--- src/rtl/adder32_arbiter.sv ---
// +-----------------------------------------------------------------------------
// | Module      : adder32_arbiter (with leaf fulladder32)
// | Description : One shared 32-bit adder arbitrated between N_REQ requesters,
// |               registered tagged result, locked multi-word carry chaining.
// |               Define ADDER32_ARB_RR_EN for round-robin, else fixed priority.
// | Revision    : 1.0
// +-----------------------------------------------------------------------------
`default_nettype none

module fulladder32 (
  input  logic [31:0] A,
  input  logic [31:0] B,
  input  logic        Pin,
  output logic [31:0] S,
  output logic        Pout
);
  assign {Pout, S} = {1'b0, A} + {1'b0, B} + {32'b0, Pin};
endmodule

module adder32_arbiter #(
  parameter int N_REQ = 4,
  parameter int IDW   = 2
) (
  input  logic                 clk,
  input  logic                 rst_n,
  input  logic [N_REQ-1:0]     req_valid,
  output logic [N_REQ-1:0]     req_ready,
  input  logic [32*N_REQ-1:0]  req_a,
  input  logic [32*N_REQ-1:0]  req_b,
  input  logic [N_REQ-1:0]     req_cin,
  input  logic [N_REQ-1:0]     req_lock,
  output logic                 res_valid,
  input  logic                 res_ready,
  output logic [31:0]          res_sum,
  output logic                 res_cout,
  output logic [IDW-1:0]       res_id,
  output logic                 locked
);

  localparam logic [0:0] ST_ARB    = 1'b0;
  localparam logic [0:0] ST_LOCKED = 1'b1;

  logic [0:0]     r_state;
  logic [0:0]     w_state_nxt;
  logic [IDW-1:0] r_owner;
  logic           r_saved_carry;
  logic           r_res_valid;
  logic [31:0]    r_res_sum;
  logic           r_res_cout;
  logic [IDW-1:0] r_res_id;

  logic [IDW-1:0] w_rr_ptr;
  logic           w_grant_vld;
  logic [IDW-1:0] w_grant_idx;
  logic [IDW-1:0] w_ptr_nxt;
  logic           w_can_accept;
  logic           w_xfer;
  logic           w_lock_beat;
  logic [31:0]    w_a;
  logic [31:0]    w_b;
  logic           w_pin;
  logic [31:0]    w_s;
  logic           w_pout;

  assign w_can_accept = !r_res_valid || res_ready;
  assign w_xfer       = w_grant_vld && w_can_accept;
  assign w_lock_beat  = req_lock[w_grant_idx];
  assign w_ptr_nxt    = (w_grant_idx == IDW'(N_REQ - 1)) ? '0 : w_grant_idx + 1'b1;

`ifdef ADDER32_ARB_RR_EN
  logic [IDW-1:0] r_rr_ptr;

  always_ff @(posedge clk or negedge rst_n) begin
    if (!rst_n) begin
      r_rr_ptr <= '0;
    end else if (w_xfer) begin
      r_rr_ptr <= w_ptr_nxt;
    end
  end

  assign w_rr_ptr = r_rr_ptr;
`else
  assign w_rr_ptr = '0;
`endif

  // Descending scan: the last hit written is the nearest requester at/after the pointer.
  always_comb begin
    w_grant_vld = 1'b0;
    w_grant_idx = '0;
    if (r_state == ST_LOCKED) begin
      w_grant_vld = req_valid[r_owner];
      w_grant_idx = r_owner;
    end else begin
      for (int k = N_REQ - 1; k >= 0; k--) begin
        if (req_valid[(int'(w_rr_ptr) + k) % N_REQ]) begin
          w_grant_vld = 1'b1;
          w_grant_idx = IDW'((int'(w_rr_ptr) + k) % N_REQ);
        end
      end
    end
  end

  assign w_a   = req_a[32*w_grant_idx +: 32];
  assign w_b   = req_b[32*w_grant_idx +: 32];
  assign w_pin = (r_state == ST_LOCKED) ? r_saved_carry : req_cin[w_grant_idx];

  fulladder32 u_add (
    .A    (w_a),
    .B    (w_b),
    .Pin  (w_pin),
    .S    (w_s),
    .Pout (w_pout)
  );

  always_ff @(posedge clk or negedge rst_n) begin
    if (!rst_n) begin
      r_state <= ST_ARB;
    end else begin
      r_state <= w_state_nxt;
    end
  end

  always_comb begin
    w_state_nxt = r_state;
    if (w_xfer) begin
      w_state_nxt = w_lock_beat ? ST_LOCKED : ST_ARB;
    end
  end

  always_comb begin
    req_ready = '0;
    if (w_xfer) begin
      req_ready[w_grant_idx] = 1'b1;
    end
    locked = (r_state == ST_LOCKED);
  end

  // Owner and carry only matter while a lock is in progress.
  always_ff @(posedge clk or negedge rst_n) begin
    if (!rst_n) begin
      r_owner       <= '0;
      r_saved_carry <= 1'b0;
    end else if (w_xfer && w_lock_beat) begin
      r_owner       <= w_grant_idx;
      r_saved_carry <= w_pout;
    end
  end

  always_ff @(posedge clk or negedge rst_n) begin
    if (!rst_n) begin
      r_res_valid <= 1'b0;
      r_res_sum   <= '0;
      r_res_cout  <= 1'b0;
      r_res_id    <= '0;
    end else if (w_xfer) begin
      r_res_valid <= 1'b1;
      r_res_sum   <= w_s;
      r_res_cout  <= w_pout;
      r_res_id    <= w_grant_idx;
    end else if (res_ready) begin
      r_res_valid <= 1'b0;
    end
  end

  assign res_valid = r_res_valid;
  assign res_sum   = r_res_sum;
  assign res_cout  = r_res_cout;
  assign res_id    = r_res_id;

endmodule

`default_nettype wire

--- config.mk ---
export PLATFORM = ihp-sg13g2
export DESIGN_NAME = adder32_arbiter
export DESIGN_NICKNAME = d
export VERILOG_FILES = /design/src/rtl/adder32_arbiter.sv
export SDC_FILE = /design/constraint.sdc
export NUM_CORES = 1
export LEC_CHECK = 0
export ABC_AREA = 1
export BUFFER_PORTS_ARGS = -buffer_cell sg13g2_buf_1
export CORE_MARGIN = 25
export CORE_UTILIZATION = 51
export DETAILED_ROUTE_END_ITERATION = 10
export PLACE_DENSITY = 0.95
export SLEW_MARGIN = 10
export SYNTH_ARGS = -nofsm -noshare
export SYNTH_HDL_FRONTEND = slang
export SYNTH_HIERARCHICAL = 1
export SYNTH_SLANG_ARGS = --single-unit
--- constraint.sdc ---
create_clock -name clk -period 6.1 [get_ports clk]
set_input_delay 0.61 -clock clk [delete_from_list [all_inputs] [get_ports clk]]
set_output_delay 0.61 -clock clk [all_outputs]
set_load 0.01 [all_outputs]
## After elaboration in Yosys (flattened, before gate mapping)

Cells that the tools add are included.

- Register bits: 40
- Input bits: 271
- Word-level logic and storage cells: 43

- Add/subtract/negate cells: 2
- Magnitude comparators: 3
- Shift operators: 2
- Multiplexer cells: 23
- Reductions and logical operators: 6

Operators with widths:

| operator | number |
|---|---|
| $shiftx 128x8->32 | 2 |
| $add 32x32->33 | 1 |
| $add 33x1->33 | 1 |
| $mux 1 | 13 |
| $mux 2 | 5 |
| $bmux 1 s2 | 3 |
| $lt 2x3->1 const B | 2 |
| $mux 4 | 1 |
| $logic_and 1x1->1 | 3 |
| $demux 1 s2 | 1 |
| $ge 2x1->1 const B | 1 |
| $reduce_bool 2->1 | 1 |
| $logic_not 1->1 | 1 |
| $logic_or 1x1->1 | 1 |

## Longest topological paths before layout

Gate-level depths: netlist of run 1.

- Depth in word-level cells: 10
- Gate-level depth with buffers: 44
- Mapped depth without buffers: 44

## Cells and area by module

Netlist of run 1, hierarchy kept.

Modules (own cells, without submodules):

| module | times used | cells each | area an instance (sq um) | sequential area each (sq um) |
|---|---|---|---|---|
| adder32_arbiter | 1 | 369 | 5833.8 | 1959.6 |
| fulladder32 | 1 | 295 | 2531.1 | 0.0 |

## Worst setup path before layout of run 1

Ideal clock, no wire load.

- Path kind: input port to flip-flop
- Start point: input req_valid[0]
- End point: register r_saved_carry
- Library setup time: 0.118 ns
- Arrival time: 3.089 ns
- Required time: 5.982 ns
- Slack: 2.894 ns
- Stages on the path: 39
- Buffers on the path: 2
- Cell sequence: nor2_2 nand3_1 nand2_2 nand2_2 inv_4 buf_16 buf_16 a22oi_1 nand2_1 nor2_2 o21ai_1 nand2_2 nand3_1 nand3_1 nand2_2 nand2_2 nand2_2 nand3_1 [... 3 more ...] nor2_2 nand3b_1 nand3_1 nand2b_2 nand3_1 nand2_2 nand2_2 nand2_2 nand2_2 nand2_2 nand2_2 nand2_2 nand3_1 nand2_2 nand2_1 nand2_1 nand3_1 nand2_1

RTL lines:

| what | RTL line | source |
|---|---|---|
| from (decl) | 26 | `input logic [N_REQ-1:0] req_valid,` |
| $mux 2 | 95 | `if (req_valid[(int'(w_rr_ptr) + k) % N_REQ]) begin` |
| $mux 2 | 90 | `if (r_state == ST_LOCKED) begin` |
| $shiftx 128x8->32 | 104 | `assign w_b = req_b[32*w_grant_idx +: 32];` |
| via w_b[0] | 60 | `logic [31:0] w_b;` |
| $add 32x32->33 | 17 | `assign {Pout, S} = {1'b0, A} + {1'b0, B} + {32'b0, Pin};` |
| $add 33x1->33 | 17 |  |
| via w_pout | 63 | `logic w_pout;` |
| to (signal assigned) | 145 | `r_saved_carry <= w_pout;` |
| to (decl) | 46 | `logic r_saved_carry;` |

The timed path passes the listed nets, and every way through them passes these cells. The select of a mux whose other input is x is not followed.
A chain may end at the register's enable or synchronous reset.

## Worst setup path after layout of run 1

Same ends and word-level chain as after synthesis.

==> flow_results.org, run 1 <==
** Min path
- The min-delay analysis places its worst path in the category flop to flop.
- Along the worst hold path, the cell count comes to 2.

** Die
- From bottom edge to top edge, the die measures 178 µm.
- For this floorplan the total number of well-tap instances is 0.
- The core region is 15900 µm².
- Horizontal die dimension :: around 180 µm
- The die covers 31700 µm².
- For this design the top-level I/O count stands at 312.
- The initialized floorplan defines 33 standard-cell rows.
- Starting density of the core :: 52.8%

** Place
- Placed wire-length estimate after detailed placement :: 24900 µm
- During placement, the flow inserted port buffers numbering just over 300.
- Final weighted congestion in routability-driven placement :: 0.640

** Global route
- The initial antenna violation count was 0.
- Via count of the first global-routing pass :: 5798
- Entering global routing, the biggest net connects 9 pins.
- First-pass GRT wire length :: 40300 µm
- Tot GR Track Use :: 11.4%
- After global routing the overflow that remains totals 0.

** Power and ir drop
- Across the VDD grid, the largest voltage drop is 5.69 mV.
- Leakage power total :: roughly 400 nW
- Post-layout power :: 2.18 mW
- Dividing total power by cell area gives a power density of around 210 nW/µm².

** STA
- Number of max-fanout violations in the final report :: 0
- Dividing the final minimum period by the clock period gives 60.9%.
- Summed over all failing endpoints, the final setup total negative slack is 0 ps.
- At the pin with the least slew margin, the transition time is 251 ps.
- Post-Route Skew :: 7.54 ps
- Setup violations remaining at the end of the flow were counted as 0.
- Headroom to the max-slew limit came out at 90.0%.
- Setup repair after global routing missed its margin :: no
- The final hold violation count came to 0.
- Final critical path time including I/O delays and setup :: 3710 ps
- Static timing analysis puts the maximum clock frequency at 0.269 GHz.
- Max Transition Viols Final :: 0

** Setup path
- Type of the worst setup path :: input port to flop
- Worst reg2reg setup slack :: roughly 2600 ps
- The slowest stage of the critical path belongs to the cell buf_1.
- Endpoint of the worst register-to-register path :: r_saved_carry
- Most used cell, CP :: nand2_2
- For the worst setup path, the data arrival time is 3830 ps.
- For the worst flop-to-flop path, the logic depth is 39.
- STA puts the critical path data required time at roughly 6200 ps.
- The worst setup path is launched from an input port.
- Category of the worst setup path capture point :: flop
- In this run the critical register-to-register path is launched from locked.
- For this run, the slowest stage of the critical path takes around 180 ps.
- Critical path startpoint :: req_valid[0]
- In this run the worst setup path terminates at r_saved_carry.
- Along the worst path, the maximum fanout reaches 8.

** Logic synthesis
- A synthesized cell averages between 10 and 15 µm².
- Sequential share of the synthesized area :: 23.4%
- The synthesized design devotes to its leading area cell type 23.4% of total area.
- By area the synthesized netlist is led by dfrbpq_1 (23%), a22oi_1 (17%), nand2_1 (14%), mux2_1 (7.2%), nor2_1 (4.3%).
- Number of unique standard cell types used by synthesis :: 32
- Yosys printed 4 warnings.
- Flop and latch count out of synthesis :: 40
- The most used flip-flop cell after synthesis is dfrbpq_1.
- After technology mapping, the gate count stands at 664.
- The number of nets handed over by synthesis was 935.
- Library cell with the largest summed area after synthesis :: dfrbpq_1
- Post-synthesis cell area :: 8370 µm²

** Finish
- Fraction of the core area covered by cells at the end of the flow :: 65.1%
- Total Nets Final :: between 1k and 1.5k
- Fraction of layout cells with a size suffix above 1 :: 6.69%
- Signed area change from the synthesized netlist to the final layout :: 23.5%
- Count of antenna diodes in the layout :: 0

** CTS
- In this run the post-CTS setup repair buffer count came out at 0.
- At the later pin of the worst-skew pair, clock insertion delay measures 230 ps.
- Total number of H-tree levels :: 3
- Clock tree from TritonCTS :: done
- For this design, the CTS-stage hold fixing added 0 buffers.
- Number of buffers between clock root and the deepest sink :: 2
- Clock-pin slew was measured on the worst setup and hold paths at 40 ps.
- Clock tree synthesis found a total of 40 sinks.
- The number of gates resized after CTS was 0.
- Clock buffer count from CTS :: 9
- Library cell used as clock root buffer :: buf_4

** Detailed routing
- The detail route stage leaves a number of antenna-violating nets equal to 0.
- Routed WL :: 27600 µm
- First-iteration detailed-routing DRC count :: 334
- Remaining DRCs :: 0
- Dividing the detail-routed via count by the number of cells gives 5.83.
- Dividing the detail-routed wire length by the instance count gives around 28 µm.
- The first detailed-routing pass ran for 4 iterations.
- Detailed-route via count :: 5840

** Outcome
- The run finished with clean final reports.

** Flow run
- Count of max-cap constraint violations :: 0
[power breakdown]
part	total, mW	internal [mW]	switching, mW
clock network	0.116	0.0541	0.0616
logic	1.45	0.626	0.825
registers	0.610	0.563	0.0473
total	2.18	1.24	0.934
[worst max-delay path, delay by kind of cell]
family / cells / cell delay, ps
AOI/OAI and AO/OA: 2 / 220
buffers and inverters: 4 / 530
and+or+nand+nor: 34 / 2450
[stage by stage]
stage          area [µm²]  hold WS [ps]  setup slack (ps)  std cells
2_1_floorplan        8370           267              2890        664
4_1_cts             10300           303              2400       1002
5_1_grt             10300           316              2050       1002
3_5_place_dp        10200           290              2170        993
3_3_place_gp        10200           285              2310        993
6_report            10300           300              2390       1002
[cells in the final DEF, fill, tap and decap left out, types with 2 or more instances in the layout]
cell	count
a21oi_1	25
a21oi_2	2
a22oi_1	130
buf_1	361
buf_4	9
dfrbpq_1	40
inv_1	49
inv_2	6
inv_4	2
mux2_1	33
nand2_1	161
nand2_2	33
nand3_1	21
nand3b_1	2
nor2_1	50
nor2_2	4
nor2b_1	11
o21ai_1	10
or2_1	8
or2_2	8
xnor2_1	21
xor2_1	8
[cell type report]
type	instances	area [µm²]
inverters	57	332
multi-input cells	535	5290
fillers	881	5530
flip-flops and latches	40	1960
repair buffers	361	2620
clock buffers	9	131
[worst min path at each step]
stage | slack, ps | start | end
2_1_floorplan | 270 | r_saved_carry | r_saved_carry
3_3_place_gp | 280 | res_id[1] | res_id[1]
3_5_place_dp | 290 | res_id[1] | res_id[1]
4_1_cts | 300 | res_id[1] | res_id[1]
5_1_grt | 320 | r_saved_carry | r_saved_carry
6_report | 300 | r_saved_carry | r_saved_carry
[per-layer routing]
metal	track usage [%]	vias to the layer above	wire length, µm
Metal1	-	2996	-
Metal2	28.1	2648	13700
Metal3	18.5	194	12800
Metal4	0.101	2	1050
Metal5	0	-	3
[cells by family (layout without fill, tap and decap cells)]
kind of cell              after synthesis  in the layout  synth area share (%)
DFF                                    40             40                  23.4
muxes                                  33             33                  7.16
and+or+nand+nor                       304            304                  29.7
buffers and inverters                  89            427                  13.4
xor gates and xnor gates               29             29                  5.03
AOI/OAI and AO/OA                     169            169                  21.3
[cells in the mapped netlist, types with 4 or more instances]
| master | n |
|---|---|
| xor2_1 | 8 |
| nor2_1 | 50 |
| dfrbpq_1 | 40 |
| nand2_1 | 161 |
| buf_4 | 10 |
| xnor2_1 | 21 |
| nand2_2 | 33 |
| nand3_1 | 21 |
| buf_8 | 13 |
| buf_16 | 7 |
| or2_1 | 8 |
| inv_1 | 49 |
| nor2b_1 | 11 |
| or2_2 | 8 |
| inv_2 | 6 |
| mux2_1 | 33 |
| a21oi_1 | 25 |
| nor2_2 | 4 |
| a22oi_1 | 130 |
| o21ai_1 | 10 |
[registers in the layout (all words and copies together), names as in the netlist]
signal,flops
res_sum,32
r_owner,2
res_id,2
locked,1
r_saved_carry,1
res_cout,1
res_valid,1
Power figures use the tool's default switching activity.
==> run 2, diff against run 1 <==
Settings changed: ABC_AREA 1 to 0, CORE_UTILIZATION 51 to 44, PLACE_DENSITY 0.95 to 0.91.
Clock period 6.1 ns to 3.1 ns, I/O delays scaled along.
==> flow_results.org, run 2 <==
** Finish
- Summing all flip-flop and latch instances after layout gives 1960 µm².
- Number of flip-flops in the largest register :: 32
- The number of antenna diodes in the final layout is 0.
- The multi-input combinational cells in the finished layout cover a total of around 6400 µm².
- Relative to the synthesized area, the layout overhead comes to 34.6%.
- Total Nets Final :: around 1.1k
- Commonest cells after routing, fill and taps aside :: buf_1 (381), mux4_1 (67), xnor2_1 (41)
- Fraction of layout cells with a size suffix above 1 :: about 6%
- Most frequent standard cell in the layout excluding fill and tap cells :: buf_1
- Number of filler cells placed in the layout :: 979

** Detailed routing
- Detailed-route via count :: 5420
- In this run the remaining antenna-violating nets after routing total 0.
- TritonRoute pass-1 iters :: 4
- In the routed layout, each cell is associated on average with a via count of a little over 6.
- Remaining DRCs :: 0
- After detailed routing, the total wire length is 29100 µm.
- Dividing the detail-routed wire length by the instance count gives 33.4 µm.
- First-iteration detailed-routing DRC count :: 391

** Setup path
- Data on the critical path is required at its endpoint by 3160 ps.
- The startpoint identified for the worst register-to-register timing path is locked.
- The endpoint identified for the worst register-to-register timing path is res_sum[29].
- Along the worst path, the maximum fanout reaches 8.
- Category of the worst setup path capture point :: flop
- For the worst flop-to-flop path, the logic depth is 22.
- In this run the register-to-register setup slack is around 240 ps.
- The critical path ends at res_sum[29].
- Type of the worst setup path :: input port to flop
- Data on the critical path arrives at its endpoint at between 2000 and 3000 ps.
- Startpoint kind of the worst setup timing path :: input port
- In this run the worst setup path begins at req_valid[2].

** Min path
- The worst hold path belongs to the class flop to flop.

** Die
- Horizontal die dimension :: 191 µm
- Total number of tap cells :: 0
- The floorplan has 36 rows.
- Top Ports :: 312
- The initial utilization of the core area, before any placement, comes to 45.9%.
- The floorplan step defined a die boundary enclosing roughly 37000 µm².
- The floorplan step defined a core boundary enclosing 19100 µm².
- Die Height :: 191 µm

** Logic synthesis
- Summing the sequential cell areas from Yosys gives 22.3% of the chip area.
- Synthesis instantiated 34 different standard cells from the library.
- The synthesized design devotes to its leading area cell type between 20% and 30% of total area.
- Post-Syn Instances :: 479
- Cell with the most instances after synthesis :: mux4_1
- In this run the cell area of the synthesized design comes to 8780 µm².
- Top flip-flop cell by instance count after synthesis :: dfrbpq_1
- For this run, the number of Yosys warnings is 4.
- Syn avg cell area :: 18.3 µm²
- Top cells by area, synth :: mux4_1 (29%), dfrbpq_1 (22%), mux2_1 (8.1%), xnor2_1 (6.8%), o21ai_1 (4.0%)
- The synthesized design spends more area on one cell type than any other, namely mux4_1.
- Flop and latch count out of synthesis :: 40
- Net count after synthesis :: 750
- Top cells by instance count after synthesis :: mux4_1 (67), xnor2_1 (41), dfrbpq_1 (40)

** Global route
- Global routing used 10.0% of the available tracks.
- Entering global routing, the biggest net connects 9 pins.
- Via count of the first global-routing pass :: 5384
- The initial antenna violation count was 0.
- First-pass GRT wire length :: just over 40000 µm
- Global routing finished with a remaining overflow of 0.

** STA
- Slew at the pin with the worst max-slew slack :: 362 ps
- The count of pins over their slew limit was 0.
- Final hold analysis gives a worst-case slack of 295 ps.
- Number of max-fanout violations in the final report :: 0
- Endpoints failing hold :: 0
- Across the routed clock network, the largest skew measured is ~6.3 ps.
- Setup violations remaining at the end of the flow were counted as 0.
- Of the available clock period, the critical path in the final layout requires 94.6%.
- Based on the critical path, the design can be clocked at up to 0.341 GHz.
- The worst path in the final design needs a cycle of 2930 ps, including I/O delays and setup.
- Tightest slew margin relative to the limit :: about 86%

** CTS
- Number of buffers between clock root and the deepest sink :: 2
- The H-tree was split into 3 levels.
- Library cell used as clock root buffer :: buf_8
- After clock tree synthesis, the clock-pin slew on the worst setup and hold paths is 30 ps.
- Latest clock arrival within the worst-skew pair :: 170 ps
- Clock buffer count from CTS :: 9
- Clock tree from TritonCTS :: done
- The clock net in this run drives a total of 40 sinks.

** Flow run
- Count of max-cap constraint violations :: 0

** Place
- Final weighted congestion in routability-driven placement :: 0.629
- Buffers placed on the I/O ports in this run total 311.
- Placed wire-length estimate after detailed placement :: 25600 µm

** Outcome
- Run status :: completed
run 2: cell types whose count changed after synthesis, sizes merged, moves of 14 or more:
cell	delta
nand2	-164
a22oi	-125
mux4	+67
inv	-42
o21ai	+29
nor2	-24
xnor2	+20
a21o	+16
xor2	+15
nor3	+14
run 2: area by class of cell:
cell class              instances  share of cell area (%)
repair buffers                407                    26.6
clock buffers                   9                    1.80
multi-input cells             400                    54.3
flip-flops and latches         40                    16.6
inverters                      15                   0.691
run 2: layer usage:
metal | routed length, µm | vias to the layer above | global-route usage, % | share of wire, %
Metal5 | 4 | - | 0 | 0.014
Metal4 | 1130 | 2 | 0.146 | 3.9
Metal3 | 12000 | 193 | 14.9 | 41
Metal2 | 15900 | 2511 | 26.4 | 55
Metal1 | - | 2714 | - | -
run 2: what timing repair did:
| action | CTS | global route |
|---|---|---|
| endpoints found under the setup margin | 2 | 11 |
| hold buffers | 0 | 0 |
| setup buffers | 0 | 23 |
| pin swaps | 0 | 14 |
| resized for setup | 2 | 14 |
run 2: worst max-delay path: stages:
cell      delay (ps)
buf_1            100
nor2b_1           50
o21ai_1          140
nand2_2          100
buf_8            110
buf_8             90
buf_8             90
buf_2            100
mux4_1           260
or2_1            140
a21oi_1           90
nor3_1           140
a21oi_1          110
nor4_1           170
a221oi_1         100
buf_2            120
buf_1             80
a21o_1           110
a21oi_1          130
a21o_1           140
o21ai_1           60
xnor2_1          110
mux2_1           120
run 2: stage by stage:
stage / TNS [ps] / setup slack (ps) / cells / utilization (%) / cell area, µm²
floorplan: 0 / 232 / 479 / - / 8780
global placement: -11.9 / -6.71 / 839 / 59.4 / 11400
detailed placement: -730 / -164 / 839 / 59.4 / 11400
CTS: 0 / 56.7 / 848 / 60.5 / 11600
global route: -66.3 / -36.7 / 871 / 61.7 / 11800
finish: 0 / 166 / 871 / 61.7 / 11800
run 2: kinds of logic (layout without fill, tap and decap cells):
group | Yosys count | count (layout) | share of synthesized area (%)
AND/OR/NAND/NOR | 140 | 140 | 14.4
multiplexers | 106 | 106 | 37.1
AO/OA/AOI/OAI | 90 | 90 | 10.5
XOR/XNOR | 64 | 64 | 10.6
flip-flops | 40 | 40 | 22.3
buffers and inverters | 39 | 431 | 5.00
run 2: worst min-delay path by stage:
stage               from         to  slack (ps)  depth (start not counted)
2_1_floorplan  res_id[0]  res_id[0]         290                          2
3_3_place_gp   res_id[0]  res_id[0]         270                          2
3_5_place_dp   res_id[0]  res_id[0]         280                          2
4_1_cts        res_id[0]  res_id[0]         290                          2
5_1_grt        res_id[0]  res_id[0]         320                          2
6_report       res_id[0]  res_id[0]         290                          2
Power of run 2 is not shown: default switching activity piles up to over one toggle a cycle in this logic, so the estimate is an artifact.
==> run 3, diff against run 2 <==
Settings changed: CORE_UTILIZATION 44 to 52, PLACE_DENSITY 0.91 to 0.95.
Clock period 3.1 ns to 3.6 ns, I/O delays scaled along.
==> flow_results.org, run 3 (synthesis results as in run 2) <==
** STA
- Number of max-fanout violations in the final report :: 0
- The smallest clock period supported by the final layout is computed as 3280 ps.
- Summed over all failing endpoints, the final setup total negative slack is 0 ps.
- Max Transition Viols Final :: 0
- Dividing the final minimum period by the clock period gives between 90% and 100%.
- Max Fclk :: 0.305 GHz
- Endpoints failing hold :: 0
- Setup violations remaining at the end of the flow were counted as 0.
- For the pin with the worst max-slew slack, the measured transition is around 390 ps.
- Setup repair after global routing missed its margin :: no
- Tightest slew margin relative to the limit :: ~84%
- Post-Route Skew :: 8.97 ps

** Min path
- For hold timing, the worst endpoint is res_id[0].
- Hold Crit Depth :: 2
- The startpoint identified for the worst hold timing path is res_id[0].
- The path class of the tightest hold or removal check is flop to flop.

** Detailed routing
- Post-route antenna net violation count :: 0
- For this run, the detailed router's first-pass iteration total came to 4.
- Summed over all layers, the routed wires come to 28700 µm.
- After the first detailed-routing iteration, the DRC count stood at 378.
- Detailed-route via count :: 5276
- After detailed routing, the number of remaining DRC violations is 0.
- Using the TritonRoute via totals, the vias-per-cell ratio works out to approximately 6.4.
- Wire per inst :: 34.9 µm

** Finish
- Count of antenna diodes in the layout :: 0
- In the layout the commonest cells are buf_1 (344), mux4_1 (67), xnor2_1 (41).
- Most frequent standard cell in the layout excluding fill and tap cells :: buf_1
- Total Nets Final :: 1095
- Fraction of layout cells with a size suffix above 1 :: 3.65%
- From synthesis to final layout, the design area changed by 28.4%.
- Number of flip-flops in the largest register :: 32

** CTS
- Total number of H-tree levels :: 3
- The clock reaches the later pin of the worst-skew pair after between 200 and 250 ps.
- Clock tree from TritonCTS :: done
- For this design, the CTS-stage hold fixing added 0 buffers.
- Library cell used as clock root buffer :: buf_4
- Number of buffers between clock root and the deepest sink :: 2
- Total number of clock tree sinks :: 40
- TritonCTS created 9 clock buffers.
- Clock-pin slew was measured on the worst setup and hold paths at 50 ps.

** Die
- Starting density of the core :: between 50 and 60%
- Top Ports :: 312
- DIE AREA :: about 32000 µm²
- Core outline area :: roughly 16000 µm²
- Horizontal die dimension :: 180 µm
- In this run the vertical extent of the chip is 180 µm.
- Row generation in the floorplan step produced 33 rows.
- The flow inserted 0 tap cells.

** Setup path
- WP data arrival :: about 3400 ps
- The setup path with the least slack is of type input port to flop.
- Endpoint of the worst register-to-register path :: r_saved_carry
- The worst setup path is captured at a flop.
- Measured in cells, the most critical reg-to-reg path has a length of 19.
- For flop-to-flop paths, the worst setup slack is about 330 ps.
- Startpoint kind of the worst setup timing path :: input port
- The worst register-to-register path begins at locked.
- Worst EP required :: 3720 ps
- In this run the worst path has a maximum fanout of 8.

** Outcome
- The run finished with clean final reports.

** Place
- Once detailed placement completed, the half-perimeter wirelength came to 25700 µm.
- Routability-driven placement finished with a final weighted congestion of around 0.63.
- Port buffering added 311 buffers.

** Global route
- The via count of the first global-routing pass was 5199.
- Summed over all layers, the global routing overflow is 0.
- The first global-routing pass estimated 40300 µm of wire.
- Entering global routing, the biggest net connects 9 pins.
- Initial antenna violation count :: 0
- Global routing used 11.4% of the available tracks across all layers.

** Flow run
- Across the run, the number of max-cap violations was 0.
-- run 3: cell types whose count changed in the layout (fill, tap and decap cells not counted) --
| cell | delta |
|---|---|
| nor2_2 | -4 |
| dfrbpq_2 | -1 |
| and4_1 | +1 |
| buf_2 | -7 |
| nor2_1 | +4 |
| nand2_2 | -1 |
| dfrbpq_1 | +1 |
| buf_8 | -11 |
| nor3_2 | -2 |
| nor3_1 | +2 |
| and4_2 | -1 |
| buf_4 | +6 |
| buf_1 | -37 |
| nand2_1 | +1 |
-- run 3: layout make-up --
class / count / area, µm²
Inverter: 15 / 81.6
Fill cell: 742 / 4830
Clock buffer: 9 / 131
Timing Repair Buffer: 358 / 2720
Multi-Input combinational cell: 400 / 6380
Sequential cell: 40 / 1960
-- run 3: worst max path at each step --
stage | start | end | slack [ps] | cells after the start
6_report | req_valid[3] | r_saved_carry | 320 | 22
5_1_grt | locked | r_saved_carry | 70 | 19
4_1_cts | locked | r_saved_carry | 240 | 18
3_5_place_dp | req_valid[3] | r_saved_carry | -30 | 18
3_3_place_gp | req_valid[3] | r_saved_carry | 190 | 18
2_1_floorplan | req_valid[3] | res_sum[25] | 680 | 18
-- run 3: repair_timing --
action / 4_1_cts / 5_1_grt
setup buffers: 0 / 4
resized for setup: 0 / 1
endpoints found under the setup margin: 0 / 6
-- run 3: per-stage QoR --
| step | cells | util (%) | cell area [µm²] | hold WS (ps) | setup slack (ps) |
|---|---|---|---|---|---|
| floorplan | 479 | - | 8780 | 288 | 682 |
| CTS | 818 | 69.8 | 11200 | 297 | 236 |
| finish | 822 | 70.0 | 11300 | 293 | 316 |
| detailed placement | 809 | 69.0 | 11100 | 285 | -27.3 |
| global placement | 809 | 69.0 | 11100 | 269 | 188 |
| global route | 822 | 70.0 | 11300 | 313 | 67.4 |
-- run 3: critical path: stages --
cell and delay (ps):
buf_1 80, nor2b_1 80, o21ai_1 110, nand2_1 300, buf_8 180, buf_8 100, mux4_1 260, nand2_1 130
a21o_1 150, a221oi_1 140, a221oi_1 130, buf_2 140, buf_1 80, nor2_1 150, a221oi_1 110, buf_2 120
a21oi_1 130, a21oi_1 60, nor3_1 170, a21oi_1 150, a21oi_1 140, mux2_1 120
-- run 3: per-layer routing --
layer	routed length, µm	global-route usage, %
Metal5	0	0
Metal4	1500	0.848
Metal3	12300	17.0
Metal2	14800	29.5
Power of run 3 is left out for the same reason.
